**src/rtl/mem_port_arbiter.sv**
```systemverilog
// Shares one memory port between fetch, load and store-drain requesters, with
// one transaction outstanding, fetch anti-starvation and flush-kill of read responses.
`default_nettype none

module mem_port_arbiter #(
  parameter int STARVE_MAX = 4
) (
  input  logic        clk_i,
  input  logic        rstn_i,

  input  logic        if_req_i,
  input  logic [31:0] if_addr_i,
  output logic        if_gnt_o,
  output logic        if_rvalid_o,
  output logic [31:0] if_rdata_o,

  input  logic        ld_req_i,
  input  logic [31:0] ld_addr_i,
  output logic        ld_gnt_o,
  output logic        ld_rvalid_o,
  output logic [31:0] ld_rdata_o,

  input  logic        st_req_i,
  input  logic [31:0] st_addr_i,
  input  logic [31:0] st_data_i,
  input  logic [3:0]  st_be_i,
  input  logic        st_urgent_i,
  output logic        st_gnt_o,

  input  logic        flush_i,

  output logic        mem_req_o,
  output logic        mem_we_o,
  output logic [31:0] mem_addr_o,
  output logic [31:0] mem_wdata_o,
  output logic [3:0]  mem_be_o,
  input  logic        mem_gnt_i,
  input  logic        mem_rvalid_i,
  input  logic [31:0] mem_rdata_i,

  output logic        busy_o
);

  localparam int CW = $clog2(STARVE_MAX + 1);
  localparam logic [CW-1:0] STARVE_LIMIT = CW'(STARVE_MAX);

  typedef enum logic [1:0] {IDLE = 2'd0, REQ = 2'd1, WAIT = 2'd2} state_t;
  typedef enum logic [1:0] {OWN_IF = 2'd0, OWN_LD = 2'd1, OWN_ST = 2'd2} owner_t;

  state_t        state, next_state;
  owner_t        owner, winner;
  logic          win_valid;
  logic          fetch_ok, load_ok;
  logic          grant;
  logic [31:0]   addr, wdata, rdata;
  logic [3:0]    be;
  logic          we;
  logic          kill;
  logic [CW-1:0] starve;
  logic          if_rvalid, ld_rvalid;

  // A flush in IDLE makes the (now wrong-path) fetch/load ineligible.
  assign fetch_ok = if_req_i & ~flush_i;
  assign load_ok  = ld_req_i & ~flush_i;

  always_comb begin
    winner    = OWN_IF;
    win_valid = 1'b1;
    if (st_req_i && st_urgent_i)              winner = OWN_ST;
    else if (fetch_ok && starve == STARVE_LIMIT) winner = OWN_IF;
    else if (load_ok)                         winner = OWN_LD;
    else if (st_req_i)                        winner = OWN_ST;
    else if (fetch_ok)                        winner = OWN_IF;
    else                                      win_valid = 1'b0;
  end

  always_comb begin
    next_state = state;
    case (state)
      IDLE:    if (win_valid) next_state = REQ;
      REQ:     if (mem_gnt_i) next_state = (owner == OWN_ST) ? IDLE : WAIT;
      WAIT:    if (mem_rvalid_i) next_state = IDLE;
      default: next_state = IDLE;
    endcase
  end

  always_ff @(posedge clk_i or negedge rstn_i) begin
    if (!rstn_i) begin
      state     <= IDLE;
      owner     <= OWN_IF;
      addr      <= '0;
      wdata     <= '0;
      be        <= '0;
      we        <= 1'b0;
      kill      <= 1'b0;
      starve    <= '0;
      rdata     <= '0;
      if_rvalid <= 1'b0;
      ld_rvalid <= 1'b0;
    end else begin
      state <= next_state;

      if (state == IDLE && win_valid) begin
        owner <= winner;
        we    <= (winner == OWN_ST);
        wdata <= (winner == OWN_ST) ? st_data_i : 32'd0;
        be    <= (winner == OWN_ST) ? st_be_i : 4'd0;
        case (winner)
          OWN_LD:  addr <= ld_addr_i;
          OWN_ST:  addr <= st_addr_i;
          default: addr <= if_addr_i;
        endcase
        if (winner == OWN_IF)
          starve <= '0;
        else if (if_req_i && starve != STARVE_LIMIT)
          starve <= starve + 1'b1;
      end

      if (next_state == IDLE)
        kill <= 1'b0;
      else if (flush_i && state != IDLE && owner != OWN_ST)
        kill <= 1'b1;

      // A flush coinciding with the response kills it too.
      if_rvalid <= (state == WAIT) && mem_rvalid_i && !kill && !flush_i && (owner == OWN_IF);
      ld_rvalid <= (state == WAIT) && mem_rvalid_i && !kill && !flush_i && (owner == OWN_LD);
      if (state == WAIT && mem_rvalid_i)
        rdata <= mem_rdata_i;
    end
  end

  assign grant       = (state == REQ) && mem_gnt_i;
  assign if_gnt_o    = grant && (owner == OWN_IF);
  assign ld_gnt_o    = grant && (owner == OWN_LD);
  assign st_gnt_o    = grant && (owner == OWN_ST);

  assign if_rvalid_o = if_rvalid;
  assign ld_rvalid_o = ld_rvalid;
  assign if_rdata_o  = rdata;
  assign ld_rdata_o  = rdata;

  assign mem_req_o   = (state == REQ);
  assign mem_we_o    = we && (state == REQ);
  assign mem_addr_o  = addr;
  assign mem_wdata_o = wdata;
  assign mem_be_o    = be;

  assign busy_o      = (state != IDLE);

endmodule

`default_nettype wire

```
**config.mk**
```make
export PLATFORM = asap7
export DESIGN_NAME = mem_port_arbiter
export DESIGN_NICKNAME = d
export VERILOG_FILES = /design/src/rtl/mem_port_arbiter.sv
export SDC_FILE = /design/constraint.sdc
export NUM_CORES = 1
export LEC_CHECK = 0
export BUFFER_PORTS_ARGS = -buffer_cell BUFx2_ASAP7_75t_R
export CORE_UTILIZATION = 43
export CORNER = TC
export CTS_BUF_LIST = BUFx2_ASAP7_75t_R BUFx4_ASAP7_75t_R BUFx8_ASAP7_75t_R
export CTS_CLUSTER_DIAMETER = 5
export CTS_CLUSTER_SIZE = 40
export DETAILED_ROUTE_END_ITERATION = 10
export GPL_TIMING_DRIVEN = 0
export PLACE_DENSITY_LB_ADDON = 0.15
export SETUP_SLACK_MARGIN = 40.0
export SYNTH_ARGS = -nofsm -noshare
export SYNTH_HDL_FRONTEND = slang
export SYNTH_SLANG_ARGS = --single-unit
```
**constraint.sdc**
```tcl
# times in ps, capacitances in fF
create_clock -name clk_i -period 595 [get_ports clk_i]
set_input_delay 0 -clock clk_i [delete_from_list [all_inputs] [get_ports clk_i]]
set_output_delay 0 -clock clk_i [all_outputs]
set_load 1 [all_outputs]
```
Word level (Yosys, flattened, before mapping)
Cells that the tools add are included.
Widths: inputs -> output; s select.
{ "totals": {"register_bits": 111, "latch_bits": 0, "ram_bits": 0, "mem_bits_ro": 0, "inputBits": 173, "out_inout_bits": 140, "word_cells": 71, "n_memories": 0} }
{ "classes": {"addsub": 1, "n_mul": 0, "n_div": 0, "n_lt_le_gt_ge": 0, "n_eq_ne": 9, "shift": 0, "mux": 21, "bitwise": 3, "n_reduce_logical": 26} }
{ "op_table": {"columns": ["operator", "count"], "rows": [
  ["$pmux 32 s2", 1],
  ["$mux 32", 1],
  ["$logic_and 1x1->1", 16],
  ["$mux 2", 8],
  ["$logic_not 2->1", 4],
  ["$mux 1", 7],
  ["$eq 2x1->1 const B", 3],
  ["$eq 2x2->1 const B", 3],
  ["$mux 3", 2],
  ["$pmux 2 s3", 1],
  ["$reduce_bool 2->1", 3],
  ["$mux 4", 1],
  ["$add 3x1->3 const B", 1],
  ["$eq 3x3->1 const B", 1],
  ["$ne 3x3->1 const B", 1],
  ["$and 1x1->1", 2],
  ["$logic_not 1->1", 2],
  ["$ne 2x2->1 const B", 1],
  ["$reduce_and 2->1", 1],
  ["$not 1->1", 1]
]} }

Logic depth before layout (Yosys ltp)
Gate-level depths: netlist of run 1.
{ "depth": {"depth_word": 11, "ltp_mapped": 6, "mapped_depth_nobuf": 5} }

Worst setup path before layout of run 1
OpenSTA, ideal clock, no wires.
{ "synth_timing": {"path_type": "register -> register", "start": "reg starve[0]", "end": "reg addr[22], in the netlist mem_addr_o[22]", "setup_time_ps": 18.8, "arrival_time_ps": 235.3, "t_required_ps": 576.2, "path_slack_ps": 340.9, "path_stages_with_launch": 7, "synth_period_minus_slack_ps": 254.1, "path_cell_list": "DFFASRHQNx1 NAND2x2 OR3x1 AND4x2 BUFx3 AO221x1 OA22x2"} }
{ "synth_via": {"elab_chain_len": 6, "elab_cells_between_ends": 10, "cone_classes": "3 x eq/ne; 5 x mux; 2 x reduce/logical"} }
{ "synth_rtl": {"columns": ["element", "line_no", "source"], "rows": [
  ["start: declaration", "59", "logic [CW-1:0] starve;"],
  ["start signal: assignment", "116", "starve <= starve + 1'b1;"],
  ["$eq 3x3->1 (*)", "70", "else if (fetch_ok && starve == STARVE_LIMIT) winner = OWN_IF;"],
  ["$logic_and 1x1->1 (*)", "70", null],
  ["$mux 2", "70", null],
  ["$mux 2", "69", "if (st_req_i && st_urgent_i) winner = OWN_ST;"],
  ["$eq 2x2->1 / $eq 2x1->1 (equally long branches)", "108", "case (winner)"],
  ["$pmux 32 s2", "108", null],
  ["end signal: assignment", "109", "OWN_LD: addr <= ld_addr_i;"],
  ["end signal: assignment", "110", "OWN_ST: addr <= st_addr_i;"],
  ["end signal: assignment", "111", "default: addr <= if_addr_i;"],
  ["end: declaration", "55", "logic [31:0] addr, wdata, rdata;"]
]} }
Mark *: on every way between the ends. The rest lies on a longest branch, timed or not.
A chain may end at the register's enable or synchronous reset.

Worst setup path in the final report of run 1
{ "layout_timing": {"start": "reg starve[1]", "end": "reg addr[28], in the netlist mem_addr_o[28]"} }
Same word-level chain as after synthesis.

==> results of run 1 <==
-- cells by family after synthesis --
logic type	share of synthesized area, %
buffers and inverters	12.79
DFF	52.54
and+or+nand+nor	10.01
other	0.05512
AOI/OAI and AO/OA	24.60
-- area by class of cell --
cell class                      count  area [um2]  share of cell area [%]
Buffer                             63       5.147                   3.532
Clock buffer                       11       1.268                  0.8705
Clock inverter                      4      0.5686                  0.3902
Inverter                          114       5.001                   3.432
Multi-Input combinational cell    240       27.47                   18.85
Sequential cell                   110       41.70                   28.62
Tap cell                          100       2.916                   2.001
Tie cell                          110       4.811                   3.302
Timing Repair Buffer              771       56.83                   39.00
-- sequential cells by signal (all words and copies together) (netlist names), 2 cells and up --
register and cells:
if_rdata_o 32, mem_addr_o 32, mem_be_o 4, mem_wdata_o 32, owner 2, starve 3, state 2
-- layer usage --
metal	GRT usage [%]	part of all wire, %	vias up
M1	-	-	3397
M2	23.99	31	4563
M3	21.26	50	784
M4	5.265	13	183
M5	5.139	5.5	0
M6	0	0	0
M7	0	0	-
-- worst max-delay path: stages (launching register included) --
cell and delay, ps:
DFFASRHQNx1 76, INVx1 27, OR3x1 26, AND4x2 49, BUFx3 33, AO221x1 32, BUFx2 20, OA22x2 21
BUFx2 17
-- placed cells by master (no fill, tap or decap), types with 7 or more instances in the layout --
cell type,n
OA21x2,7
AO21x1,38
AO221x1,32
TIEHIx1,110
BUFx3,9
OA22x2,33
BUFx4,9
INVx1,113
DFFASRHQNx1,110
AND2x2,35
BUFx2,817
AO22x2,30
NOR2x1,32
-- what timing repair did --
item,in CTS,in global routing
hold buffers,215,242
endpoints found under the setup margin,0,0
hold endpoints to repair,175,105
-- through the flow --
stage / util (%) / power (W)
global route: 79.63 / 0.001325
detailed placement: 60.42 / 0.0009737
floorplan: - / 0.0007648
finish: 79.63 / 0.001279
CTS: 69.99 / 0.001171
global placement: 60.00 / 0.0009690
-- final timing paths --
kind	from	endpoint	slack, ps	cells past startpoint
min in group clk_i	ld_req_i	starve[2]	9	5
max in group asynchronous	rstn_i	mem_wdata_o[28]	510	7
setup / recovery	starve[1]	mem_addr_o[28]	275	8
hold / removal	rstn_i	mem_wdata_o[24]	3	6
hold reg to reg	starve[1]	starve[1]	62	1
setup reg to reg	starve[1]	mem_addr_o[28]	275	8
-- power breakdown --
group	total [W]	switching, W	internal (W)
Combinational	0.000769	0.000317	0.000452
Clock	0.000115	0.0000722	0.0000423
Sequential	0.000396	0.0000510	0.000345
==> flow_metrics.tcl, run 1 <==
set metrics [dict create \
    ys_seq_elements 110 \
    root_buffer "BUFx4" \
    dieArea_um2 242.9 \
    p_leak_nw 108.1 \
    grt_use_total_pct 11.23 \
    hpwl_um 1601 \
    syn-instance-count 528 \
    syn_to_final_growth_pct 83.61 \
    yosysMostFrequentCell "INVx1" \
    core_um2 183.0 \
    cts.clk_slew.worst_paths_ps 31 \
    floorplan.rows 50 \
    instances_no_fill 1523 \
    drt-total-wl_um 2696 \
    drc 0 \
    rsz0062_at_grt "no" \
    clock_path_buffers 2 \
    boundaryPins 313 \
    drv_slew 0 \
    drive_gt1_share_pct 67.39 \
    netlist_area_um2 79.36 \
    start_util_pct 43.37 \
    dp.cells 1051 \
    n_antenna_cell 0 \
    place.gp.congestion 0.5634 \
    routed_via_density 5.861 \
    grt_pass1_wl_um 3532 \
    fin_setup_tns_ps 0 \
    synthArstFlopShare_pct 100.0 \
    numClockSinks 110 \
    tightest_slew_ps 169.9 \
    slew_headroom_pct 46.89 \
    dieWidth_um 15.59 \
    finalHoldViolCount 0 \
    grt_pass1_vias 7368 \
    fmax_mhz 3124 \
    wl_m3_um 1342 \
    yosysTopAreaCellShare_pct 52.54 \
    synthTopCellsByCount "113 x INVx1, 110 x DFFASRHQNx1, 49 x BUFx2, 38 x AO21x1, 35 x AND2x2" \
    synth_cell_type_count 29 \
    fin_area_um2 145.7 \
    wl_m2_um 841 \
    setup-violations-final 0 \
    synth.avg_cell_area_um2 0.1503 \
    grt_max_degree 44 \
    first_pass_iters 4 \
    finalCriticalPeriod_ps 320.1 \
    min_path_type "in -> async" \
    powerDensity_mw_per_mm2 8776 \
    synth_area_leaders "DFFASRHQNx1 53%, INVx1 6.2%, OA22x2 6.1%, AO221x1 5.9%, AO22x2 5.5%" \
    critPathRequiredTime_ps 646 \
    ctsResizeCount 0 \
    cts_inserted_buffers 9 \
    cts_tree "done" \
    ys_seq_area_share_pct 52.54 \
    clkLatencyLatePin_ps 66 \
    h-tree-depth 3 \
    grt-ovfl-total 0 \
    postCtsSetupRepairBufs 0 \
    critPathLaunchType "flop" \
    fin_nets 1592 \
    portBuffers 312 \
    status "complete, no violations" \
    maxCapViolCount 0 \
    avgRoutedWirePerCell_um 1.770 \
    wl_m4_um 363 \
    max-vdd-ir-drop_v 0.002869 \
    skew_ps 3.887 \
    pre_cts_ws_ps 318.0 \
    fin_ws_ps 274.9 \
    period_share_pct 53.79 \
    nFillCells 816 \
    holdWs_ps 3.336 \
    vias 8927 \
    arrival_ps 371 \
    cp_max_fo 10 \
    cp-end-kind "flop" \
    synth_ff_type "DFFASRHQNx1" \
    dpl_cell_area_um2 110.6 \
    yosys_warnings 1 \
    die_y_um 15.59 \
    postRouteAntennaNets 0 \
    yosysTopAreaCell "DFFASRHQNx1" \
    worstSetupPathType "reg -> reg" \
    drt_iter0_markers 233 \
]
(Power assumes the default switching activity.)
==> inputs of run 2 (changes only) <==
- clock period: 595 -> 305 ps (I/O delays scaled with it)
==> run 2 against run 1 <==
Compared with the run above:
- combinational power is 73% higher
- global-route usage is essentially flat
- register-to-register slack got worse by 240 ps
- core utilization grew 1.2 points
- the flow now finishes with violations (hold timing)
- largest power group unchanged
- clock-buffer cell count is the same
- critical endpoint is now mem_addr_o[7]
- clock power up 95%
- largest cell class unchanged
==> flow_metrics.tcl, run 2 (synthesized netlist as in run 1, its figures left out) <==
set metrics [dict create \
    status "finished, violations left" \
    violations "hold timing" \
    root_buffer "BUFx4" \
    regToRegSetupSlack_ps 37 \
    boundaryPins 313 \
    skew_ps 4.267 \
    cts_tree "done" \
    tightest_slew_ps 169.7 \
    reg2reg_depth 6 \
    drv_slew 0 \
    fin_ws_ps 36.99 \
    n_antenna_cell 0 \
    critPathRequiredTime_ps 358 \
    dieWidth_um 15.59 \
    numClockSinks 110 \
    fmax_mhz 3731 \
    p_leak_nw 109.1 \
    die_y_um 15.59 \
    grt_use_total_pct 11.27 \
    finalHoldViolCount 3 \
    dp.cells 1051 \
    maxCapViolCount 0 \
    drt_iter0_markers 244 \
    vias 9138 \
    setup-violations-final 0 \
    clkLatencyLatePin_ps 67 \
    fin_setup_tns_ps 0 \
    clock_path_buffers 2 \
    cp_max_fo 10 \
    portBuffers 312 \
    place.gp.congestion 0.5634 \
    floorplan.rows 50 \
    instances_no_fill 1546 \
    postRouteAntennaNets 0 \
    syn_to_final_growth_pct 86.40 \
    grt_pass1_wl_um 3562 \
    dieArea_um2 242.9 \
    cts_inserted_buffers 9 \
    rr_startpoint "starve[0]" \
    grt-ovfl-total 0 \
    core_um2 183.0 \
    first_pass_iters 4 \
    wl_m2_um 858 \
    layout_commonest_cell "BUFx2" \
    min_path_type "in -> reg" \
    h-tree-depth 3 \
    max-vdd-ir-drop_v 0.004700 \
    drt-total-wl_um 2860 \
    slew_headroom_pct 46.96 \
    finalCriticalPeriod_ps 268.0 \
    wl_m4_um 382 \
    holdWs_ps -21.58 \
    avgRoutedWirePerCell_um 1.850 \
    cp-end-kind "flop" \
    mostFrequentLayoutCells "831 x BUFx2, 112 x INVx1, 110 x DFFASRHQNx1, 110 x TIEHIx1, 38 x AO21x1" \
    rsz0062_at_grt "yes" \
    r2r_end "mem_addr_o[7]" \
    pre_cts_ws_ps 28.03 \
    start_util_pct 43.37 \
    crit_end "mem_addr_o[7]" \
    wl_m3_um 1447 \
    arrival_ps 321 \
    crit_start "starve[0]" \
    period_share_pct 87.87 \
    powerDensity_mw_per_mm2 15700 \
    drc 0 \
    fin_nets 1615 \
    grt_max_degree 44 \
    routed_via_density 5.911 \
    critPathLaunchType "flop" \
    drive_gt1_share_pct 67.98 \
    cts.clk_slew.worst_paths_ps 30 \
    grt_pass1_vias 7463 \
    worstSetupPathType "reg -> reg" \
    utilization_pct 80.84 \
    hpwl_um 1601 \
]
## run 2: cell types whose count changed in the layout (fill, tap and decap cells not counted), sizes merged
cell	change
BUF	+22
AND2	+1
## run 2: power by group
group          internal, W  switching (W)  total [W]  leakage [nW]
registers         0.000672      0.0000983   0.000770          18.7
clock network    0.0000826       0.000142   0.000224          1.98
logic             0.000750       0.000578    0.00133          88.4
total              0.00150       0.000819    0.00232           109
## run 2: what timing repair did
action,CTS,global route
setup buffers,4,2
hold buffers,215,258
cloned,0,1
setup endpoints to repair,62,82
resized for setup,2,9
pin swaps,1,2
endpoints found under the hold margin,175,108
## run 2: worst max-delay path, cell delays in order, from the launching register on
cell and delay [ps]:
DFFASRHQNx1 75, NAND2x2 19, OR3x1 23, AND4x2 52
BUFx6f 28, AO221x1 30, OA22x2 23
## run 2: final cells by class
class	count	area (um2)
Buffer	63	5.409
Clock buffer	11	1.268
Clock inverter	4	0.5686
Fill cell	790	35.05
Inverter	114	5.016
Multi-Input combinational cell	241	27.66
Sequential cell	110	41.70
Tap cell	100	2.916
Tie cell	110	4.811
Timing Repair Buffer	793	58.58
## run 2: worst min-delay path by stage
stage,to,slack (ps),cells after the start,from
after floorplan,if_rdata_o[0],-21,0,rstn_i
after global placement,mem_wdata_o[9],23,2,st_data_i[9]
after detailed placement,if_rdata_o[5],19,1,rstn_i
after CTS,mem_addr_o[22],-31,3,if_addr_i[22]
after global routing,mem_addr_o[19],-26,3,st_addr_i[19]
final,mem_addr_o[19],-22,3,st_addr_i[19]
## run 2: metal layers
layer | vias up | track usage, %
M7 | - | 0
M5 | 2 | 4.955
M4 | 191 | 4.959
M3 | 849 | 21.67
M2 | 4652 | 24.19
M6 | 0 | 0
M1 | 3444 | -
## run 2: metrics by stage
step           cell area, um2  power [W]
6_report                147.9   0.002323
3_5_place_dp            110.6   0.001900
3_3_place_gp            109.8   0.001890
2_1_floorplan           84.13   0.001492
4_1_cts                 128.5   0.002225
5_1_grt                 147.9   0.002407
==> inputs of run 3 (changes only) <==
- ABC_AREA: default -> 1
- SKIP_LAST_GASP: default -> 1
==> run 3 against run 2 <==
Compared with the run above:
- the run still ends with hold timing unresolved
- power grew 9.7%
- largest cell class unchanged
- worst hold slack got worse by 0.45 ps
- wire length rose by 12%
- clock skew grew 2.0 ps
==> flow_metrics.tcl, run 3 <==
set metrics [dict create \
    r2r_end "mem_addr_o[11]" \
    synthTopCellsByCount "148 x INVx1, 110 x DFFASRHQNx1, 68 x NOR2x1, 50 x BUFx2" \
    synth_ff_type "DFFASRHQNx1" \
    critPathLaunchType "flop" \
    grt_max_degree 46 \
    syn-instance-count 670 \
    boundaryPins 313 \
    finalHoldViolCount 31 \
    status "finished, violations left" \
    regToRegSetupSlack_ps 43 \
    dieArea_um2 270.4 \
    cp-end-kind "flop" \
    yosys_warnings 1 \
    clock_path_buffers 2 \
    yosysTopAreaCell "DFFASRHQNx1" \
    vias 10230 \
    rr_startpoint "starve[0]" \
    h-tree-depth 3 \
    cts_tree "done" \
    core_um2 206.3 \
    violations "hold timing" \
    hp-start "if_addr_i[8]" \
    worstSetupPathType "reg -> reg" \
    skew_ps 6.244 \
    drc 0 \
    setup-violations-final 0 \
    ys_seq_elements 110 \
    avgRoutedWirePerCell_um 1.806 \
    crit_start "starve[0]" \
    reg2reg_depth 8 \
    arrival_ps 317 \
    drv_slew 0 \
    critPathRequiredTime_ps 360 \
    mostFrequentLayoutCells "902 x BUFx2, 148 x INVx1, 110 x DFFASRHQNx1, 110 x TIEHIx1, 68 x NOR2x1" \
    layout_commonest_cell "BUFx2" \
    grt-ovfl-total 0 \
    drive_gt1_share_pct 63.99 \
    synth_xor_area_share_pct 0.1788 \
    cts_inserted_buffers 9 \
    fin_setup_tns_ps 0 \
    portBuffers 312 \
    fin_nets 1834 \
    grt_pass1_wl_um 3908 \
    synthArstFlopShare_pct 100.0 \
    routed_via_density 5.773 \
    dieWidth_um 16.44 \
    hpwl_um 1762 \
    max-vdd-ir-drop_v 0.004957 \
    ys_seq_area_share_pct 46.48 \
    place.gp.congestion 0.5560 \
    root_buffer "BUFx4" \
    rsz0062_at_grt "yes" \
    finalCriticalPeriod_ps 261.5 \
    yosysMostFrequentCell "INVx1" \
    netlist_area_um2 89.71 \
    powerDensity_mw_per_mm2 15390 \
    nFillCells 786 \
    first_pass_iters 4 \
    synth_area_leaders "DFFASRHQNx1 46%, INVx1 7.2%, NOR2x1 6.6%, OAI21x1 5.2%, AO22x2 4.9%" \
    synth.avg_cell_area_um2 0.1339 \
    grt_use_total_pct 11.20 \
    die_y_um 16.44 \
    synth_cell_type_count 28 \
    synth_comb_area_leader "compound AO/OA/AOI/OAI gates" \
    holdWs_ps -22.03 \
    start_util_pct 43.48 \
    clkLatencyLatePin_ps 70 \
    synth_compound_area_share_pct 23.16 \
    numClockSinks 110 \
    drt_iter0_markers 147 \
    postRouteAntennaNets 0 \
    maxCapViolCount 0 \
    yosysTopAreaCellShare_pct 46.48 \
    min_path_type "in -> reg" \
    grt_pass1_vias 8246 \
    yosys.area_share.simple_pct 16.11 \
    hold_depth 5 \
    hold_end "mem_addr_o[8]" \
    drt-total-wl_um 3200 \
    tightest_slew_ps 124.4 \
    floorplan.rows 53 \
    syn_to_final_growth_pct 84.56 \
    fmax_mhz 3824 \
    cts.clk_slew.worst_paths_ps 41 \
    yosys.area_share.adder_pct 0 \
    p_leak_nw 124.0 \
    cp_max_fo 10 \
    n_antenna_cell 0 \
    slew_headroom_pct 61.13 \
    period_share_pct 85.74 \
]
==> run 3: changes by cell type after synthesis, sizes merged, moves of 2 or more <==
cell / change
AND4: -4
AO21: -2
AO221: -32
AOI21: +36
BUF: +3
INV: +37
NAND2: +39
NOR2: +38
OA21: +27
OA22: -33
OAI21: +35
OR5: -2
==> run 3: worst max path at each step <==
stage | to | depth (start not counted) | slack (ps)
3_5_place_dp | mem_addr_o[16] | 8 | 16
3_3_place_gp | mem_addr_o[11] | 8 | 19
5_1_grt | mem_wdata_o[15] | 7 | 35
2_1_floorplan | mem_addr_o[22] | 8 | 39
6_report | mem_addr_o[11] | 8 | 43
4_1_cts | mem_addr_o[18] | 6 | 43
==> run 3: logic make-up after synthesis <==
kind of cell / Yosys count
AO/OA/AOI/OAI: 183
AND/OR/NAND/NOR: 158
buffers and inverters: 217
other: 1
flip-flops: 110
XOR/XNOR: 1
==> run 3: power by group <==
group	switching, W	leakage, nW	internal [W]
Combinational	0.000701	103	0.000796
Sequential	0.000114	18.9	0.000684
Clock	0.000178	2.40	0.0000760
==> run 3: routing by layer <==
metal  global-route usage (%)  wire [um]
M6                          0          0
M4                      5.003        432
M5                      3.906        146
M2                      23.16        950
M7                          0          0
M3                      22.98       1670
==> run 3: through the flow <==
stage	power (W)	cell area [um2]	instances	util, %	worst slack [ps]
after floorplan	0.001681	94.48	779	-	38.93
after global placement	0.002099	120.3	1197	58.31	18.82
after detailed placement	0.002111	121.2	1199	58.75	16.15
after CTS	0.002432	143.4	1471	69.48	43.17
after global routing	0.002631	165.6	1772	80.25	35.41
final	0.002548	165.6	1772	80.25	43.49
==> run 3: what timing repair did <==
item                                    CTS  global route
setup buffers                            10             4
endpoints found under the hold margin   218           101
hold buffers                            246           297
endpoints found under the setup margin   70            88
pin swaps                                 3             2
gates resized for setup                   8             8
==> run 3: worst max-delay path, stage by stage (launching register included) <==
cell and delay [ps]:
DFFASRHQNx1 77, NAND2x2 22, NOR2x2 18, AOI21x1 24
BUFx6f 24, BUFx4f 24, OA21x2 26, NOR2x1 12
AOI21x1 15
==> run 3: layout make-up <==
| type | instances | area, um2 | area share [%] |
|---|---|---|---|
| plain buffers | 66 | 6.240 | 3.769 |
| clock buffers | 9 | 0.9185 | 0.5548 |
| clock inverters | 7 | 2.114 | 1.277 |
| inverters | 151 | 6.663 | 4.024 |
| multi-input cells | 342 | 35.47 | 21.42 |
| flip-flops and latches | 110 | 41.70 | 25.18 |
| well taps | 106 | 3.091 | 1.867 |
| tie cells | 110 | 4.811 | 2.906 |
| repair buffers | 871 | 64.56 | 38.99 |
